**src/rtl/regfile_pkg.sv**
```systemverilog
// regfile_pkg: shared defaults for the register file and its scoreboard.
// Holds the default width/depth and the hard-wired zero register address.
package regfile_pkg;

    localparam int unsigned DATA_W_DEF   = 32;
    localparam int unsigned NUM_REGS_DEF = 32;
    localparam int unsigned ZERO_ADDR    = 0;

endpackage

```
**src/rtl/reg_scoreboard.sv**
```systemverilog
// reg_scoreboard: per-register busy bits for in-flight writes.
// Ports: clk, rst (sync, active-high), set_en/set_addr mark a register busy,
// clr_en/clr_addr clear it on writeback, busy_vec holds the registered bits.
module reg_scoreboard
    import regfile_pkg::*;
#(
    parameter int unsigned NUM_REGS = NUM_REGS_DEF,
    parameter int unsigned ADDR_W   = $clog2(NUM_REGS),
    parameter bit          ZERO_REG = 1'b1
) (
    input  logic                clk,
    input  logic                rst,
    input  logic                set_en,
    input  logic [ADDR_W-1:0]   set_addr,
    input  logic                clr_en,
    input  logic [ADDR_W-1:0]   clr_addr,
    output logic [NUM_REGS-1:0] busy_vec
);

    logic [NUM_REGS-1:0] busy_nxt;

    // Clear is applied before set so a same-cycle set on the same register
    // wins: the new producer is still outstanding after the old writeback.
    always_comb begin
        busy_nxt = busy_vec;
        for (int i = 0; i < NUM_REGS; i++) begin
            if (clr_en && clr_addr == ADDR_W'(i)) begin
                busy_nxt[i] = 1'b0;
            end
            if (set_en && set_addr == ADDR_W'(i)) begin
                busy_nxt[i] = 1'b1;
            end
        end
        if (ZERO_REG) begin
            busy_nxt[ZERO_ADDR] = 1'b0;
        end
    end

    always_ff @(posedge clk) begin
        if (rst) begin
            busy_vec <= '0;
        end else begin
            busy_vec <= busy_nxt;
        end
    end

endmodule

```
**src/rtl/reg_file_scoreboard.sv**
```systemverilog
// reg_file_scoreboard: 2-read/1-write register file with busy scoreboard.
// Ports: addr_a/addr_b -> a/b and busy_a/busy_b (combinational reads),
// addr_d/data/write (write port, also clears busy), busy_set/busy_addr
// (mark in-flight), busy_vec (registered busy bits), clk, rst (sync high).
module reg_file_scoreboard
    import regfile_pkg::*;
#(
    parameter int unsigned DATA_W   = DATA_W_DEF,
    parameter int unsigned NUM_REGS = NUM_REGS_DEF,
    parameter int unsigned ADDR_W   = $clog2(NUM_REGS),
    parameter bit          ZERO_REG = 1'b1,
    parameter bit          BYPASS   = 1'b1
) (
    input  logic                clk,
    input  logic                rst,
    input  logic [ADDR_W-1:0]   addr_a,
    input  logic [ADDR_W-1:0]   addr_b,
    output logic [DATA_W-1:0]   a,
    output logic [DATA_W-1:0]   b,
    input  logic [ADDR_W-1:0]   addr_d,
    input  logic [DATA_W-1:0]   data,
    input  logic                write,
    input  logic                busy_set,
    input  logic [ADDR_W-1:0]   busy_addr,
    output logic                busy_a,
    output logic                busy_b,
    output logic [NUM_REGS-1:0] busy_vec
);

    localparam logic [ADDR_W-1:0] ZA = ADDR_W'(ZERO_ADDR);

    logic [DATA_W-1:0] regs [NUM_REGS];

    logic zero_a;
    logic zero_b;
    logic zero_d;
    logic wr_ok;
    logic fwd_a;
    logic fwd_b;

    assign zero_a = ZERO_REG && (addr_a == ZA);
    assign zero_b = ZERO_REG && (addr_b == ZA);
    assign zero_d = ZERO_REG && (addr_d == ZA);
    assign wr_ok  = write && !zero_d;
    assign fwd_a  = BYPASS && wr_ok && (addr_d == addr_a);
    assign fwd_b  = BYPASS && wr_ok && (addr_d == addr_b);

    always_ff @(posedge clk) begin
        if (rst) begin
            for (int i = 0; i < NUM_REGS; i++) begin
                regs[i] <= '0;
            end
        end else if (wr_ok) begin
            regs[addr_d] <= data;
        end
    end

    always_comb begin
        a = regs[addr_a];
        if (fwd_a) begin
            a = data;
        end
        if (zero_a) begin
            a = '0;
        end
    end

    always_comb begin
        b = regs[addr_b];
        if (fwd_b) begin
            b = data;
        end
        if (zero_b) begin
            b = '0;
        end
    end

    // A writeback landing this cycle resolves the hazard early.
    assign busy_a = busy_vec[addr_a] && !fwd_a && !zero_a;
    assign busy_b = busy_vec[addr_b] && !fwd_b && !zero_b;

    reg_scoreboard #(
        .NUM_REGS (NUM_REGS),
        .ADDR_W   (ADDR_W),
        .ZERO_REG (ZERO_REG)
    ) u_sb (
        .clk      (clk),
        .rst      (rst),
        .set_en   (busy_set),
        .set_addr (busy_addr),
        .clr_en   (write),
        .clr_addr (addr_d),
        .busy_vec (busy_vec)
    );

endmodule

```
**config.mk**
```make
export PLATFORM = ihp-sg13g2
export DESIGN_NAME = reg_file_scoreboard
export DESIGN_NICKNAME = d
export VERILOG_FILES = /design/src/rtl/regfile_pkg.sv /design/src/rtl/reg_scoreboard.sv /design/src/rtl/reg_file_scoreboard.sv
export SDC_FILE = /design/constraint.sdc
export NUM_CORES = 2
export LEC_CHECK = 0
export BUFFER_PORTS_ARGS = -buffer_cell sg13g2_buf_4
export CAP_MARGIN = 20
export CORE_MARGIN = 22
export CORE_UTILIZATION = 39
export CTS_BUF_LIST = sg13g2_buf_16
export DETAILED_ROUTE_END_ITERATION = 10
export SYNTH_ARGS = -nofsm -noshare
export SYNTH_HDL_FRONTEND = slang
export SYNTH_SLANG_ARGS = --single-unit
```
**constraint.sdc**
```tcl
create_clock -name clk -period 2.4 [get_ports clk]
set_input_delay 0.72 -clock clk [delete_from_list [all_inputs] [get_ports clk]]
set_output_delay 0.72 -clock clk [all_outputs]
set_load 0.01 [all_outputs]
```
==> impl_metrics.toml <==
[global_routing]
grt_pass1_wl_um = 471200
grt_usage_pct = 12.37
grt_pass1_vias = 55240
grt_max_degree = 17
antenna_found_initial = 2
grt_overflow = 0

[die]
ios = 154
die_y_um = 582.1
start_util_pct = 39.13
rows = 142
dieArea_sq_um = 338800
core-area_sq_um = 288600
nWellTaps = 0
die_w_um = 582.1

[drt]
drc = 0
ant_nets = 0
drt-total-wl_um = 335800
wl_metal3_um = 142700
route.vias.total = 57570
metal2_length_um = 164000
first_pass_iters = 5
viasPerCell = 6.597
metal4_wirelength_um = 28400
drtIter0Drc = 4774
wl_per_cell_um = 38.47

[yosys]
synthMuxAreaShare_pct = 15.81
synth_compound_area_share_pct = 13.12
synth_comb_area_leader = "simple AND/OR/NAND/NOR gates"
synthesis.area_sq_um = 112900
synthXorXnorAreaFrac_pct = 0.1286
yosysTopAreaCell = "dfrbpq_1"
yosysUniqueCellTypes = 38
ys_warn_count = 1
syn_avg_cell_area_sq_um = 17.20
ys_seq_elements = 1023
synth.yosys.seq_area_share_pct = 44.39
synth.top_cells.by_area = "dfrbpq_1, mux4_1, o21ai_1"
synth.top_cell.area_share_pct = 44.39
synthSimpleGateAreaFrac_pct = 19.29
netlist_instances = 6566

[setup_path]
critPathKind = "input port to output port"
crit_fanout = 6
crit_required_ps = 1680
critPathCaptureType = "output port"
cp_common_cell = "buf_16"
crit_path_start_kind = "input port"
critical_path.max_stage_delay_ps = 310
cp_cell_sequence = "buf_16 -> buf_16 -> buf_16 -> buf_16 -> buf_16 -> buf_1 -> buf_2 -> mux4_1 -> mux2_1 -> a22oi_1 -> a22oi_1 -> buf_2 -> buf_4"
crit_slowest_cell = "a22oi_1"
arrival_ps = 2290

[power_and_ir_drop]
p_leak_uw = 10.05
power_uw = 44030
ir_drop_v = 0.01852
p_per_area_nw_per_um2 = 302.4

[clock_network]
clkSlewWorstSetupHoldPaths_ps = 20
clock_latency_ps = 420
clock-sinks = 1023
root_buffer = "buf_16"
hold_buffers = 0
cts_tree = "done"
clk_path_buf_depth = 4
cts_made_buffers = 177
htree_levels = 5

[place]
place_ws_ps = -1426
dp_hpwl_um = 262300
portBuffers = 152
dpl_cell_area_sq_um = 132000
finalWeightedCongestion = 0.5281

[sta]
tightest_slew_ps = 621.0
tns_ps = -30630
period_minus_slack_ps = 3014
setup_ws_ps = -614.1
maxSlewHeadroom_pct = 75.23
fmax_ghz = 0.3318
setup_viol = 66
period_share_pct = 125.6
slew_violations = 0
skew_ps = 0
drv_fanout = 1
rsz0062_at_grt = "yes"
hold_viol = 0

[cells_and_area]
syn_to_final_growth_pct = 28.94
fin_nets = 8784
fin_util_pct = 50.45
final_common_cell = "o21ai_1"
drive_gt1_share_pct = 14.00
diodes = 0
n_fill_cell = 15850
most-common-layout-cells = "o21ai_1, nand2_1, nand2b_1"
fin_area_sq_um = 145600

[flow_run]
drv_cap = 0

[run_status]
status = "finished, violations left"
violations = "max-fanout violations, negative setup slack"

[hold_path]
hold_class = "register to register"
cells in the mapped netlist (all sizes together):
cell / count
nor2b: 53
or3: 1
and4: 1
inv: 43
a21o: 17
xor2: 4
a21oi: 116
tielo: 1
nand2: 1163
mux4: 388
buf: 757
and2: 31
nor4: 21
xnor2: 6
nor3: 33
nand3b: 26
mux2: 169
nand3: 54
nor2: 168
nand2b: 1073
o21ai: 1156
tiehi: 1
dfrbpq: 1023
or2: 6
a22oi: 123
and3: 3
or4: 1
a221oi: 119
nand4: 9
registers in the layout (all words and copies together), names as in the netlist:
register / count
u_sb.busy_vec: 31
regs: 992
repair_timing:
item	4_1_cts	5_1_grt
gates cloned	0	0
gates resized for setup	365	141
setup buffers	90	44
pin swaps	148	142
endpoints found under the setup margin	66	66
layer usage:
layer / part of all wire [%] / vias up / track usage [%]
Metal3: 42 / 2914 / 19.09
Metal5: 0.22 / - / 0.03580
Metal1: - / 27310 / -
Metal4: 8.5 / 64 / 1.555
Metal2: 49 / 27290 / 29.97
final timing paths:
path                      end  depth (start not counted)  slack, ps   startpoint
setup reg to reg  regs[29][9]                          3       1800  regs[29][9]
hold reg to reg   regs[10][8]                          2        310  regs[10][8]
hold / removal    regs[10][8]                          2        310  regs[10][8]
setup / recovery         b[4]                         13       -610    addr_b[2]
power breakdown:
group	internal, uW	switching (uW)	total [uW]
Sequential	23300	69.8	23300
Combinational	2320	1990	4300
Clock	10700	5640	16400
Total	36300	7700	44000
cell families after synthesis:
group	after synthesis
AOI/OAI and AO/OA	1531
xor gates and xnor gates	10
buffers and inverters	800
DFF	1023
muxes	557
other	2
and+or+nand+nor	2643
cell type report:
type,instances,area (sq um),area share [%]
multi-input combinational,4741,55040,37.81
sequential,1023,50120,34.42
timing repair buffer,1718,24680,16.95
clock buffer,177,8029,5.515
tie,1024,7432,5.105
inverter,43,279.4,0.1919
clock inverter,1,5.443,0.003739
stage by stage:
stage | instances | hold slack [ps]
floorplan | 7588 | 284.9
CTS | 8694 | 311.9
finish | 8727 | 310.8
detailed placement | 8442 | 303.4
global route | 8727 | 324.7
global placement | 8434 | 297.7
critical path, delay by kind of cell:
kind	cells	cell delay, ps
buffers and inverters	9	840
AO/OA/AOI/OAI	2	390
multiplexers	2	330
No activity file was read; power rests on OpenSTA's default activity.
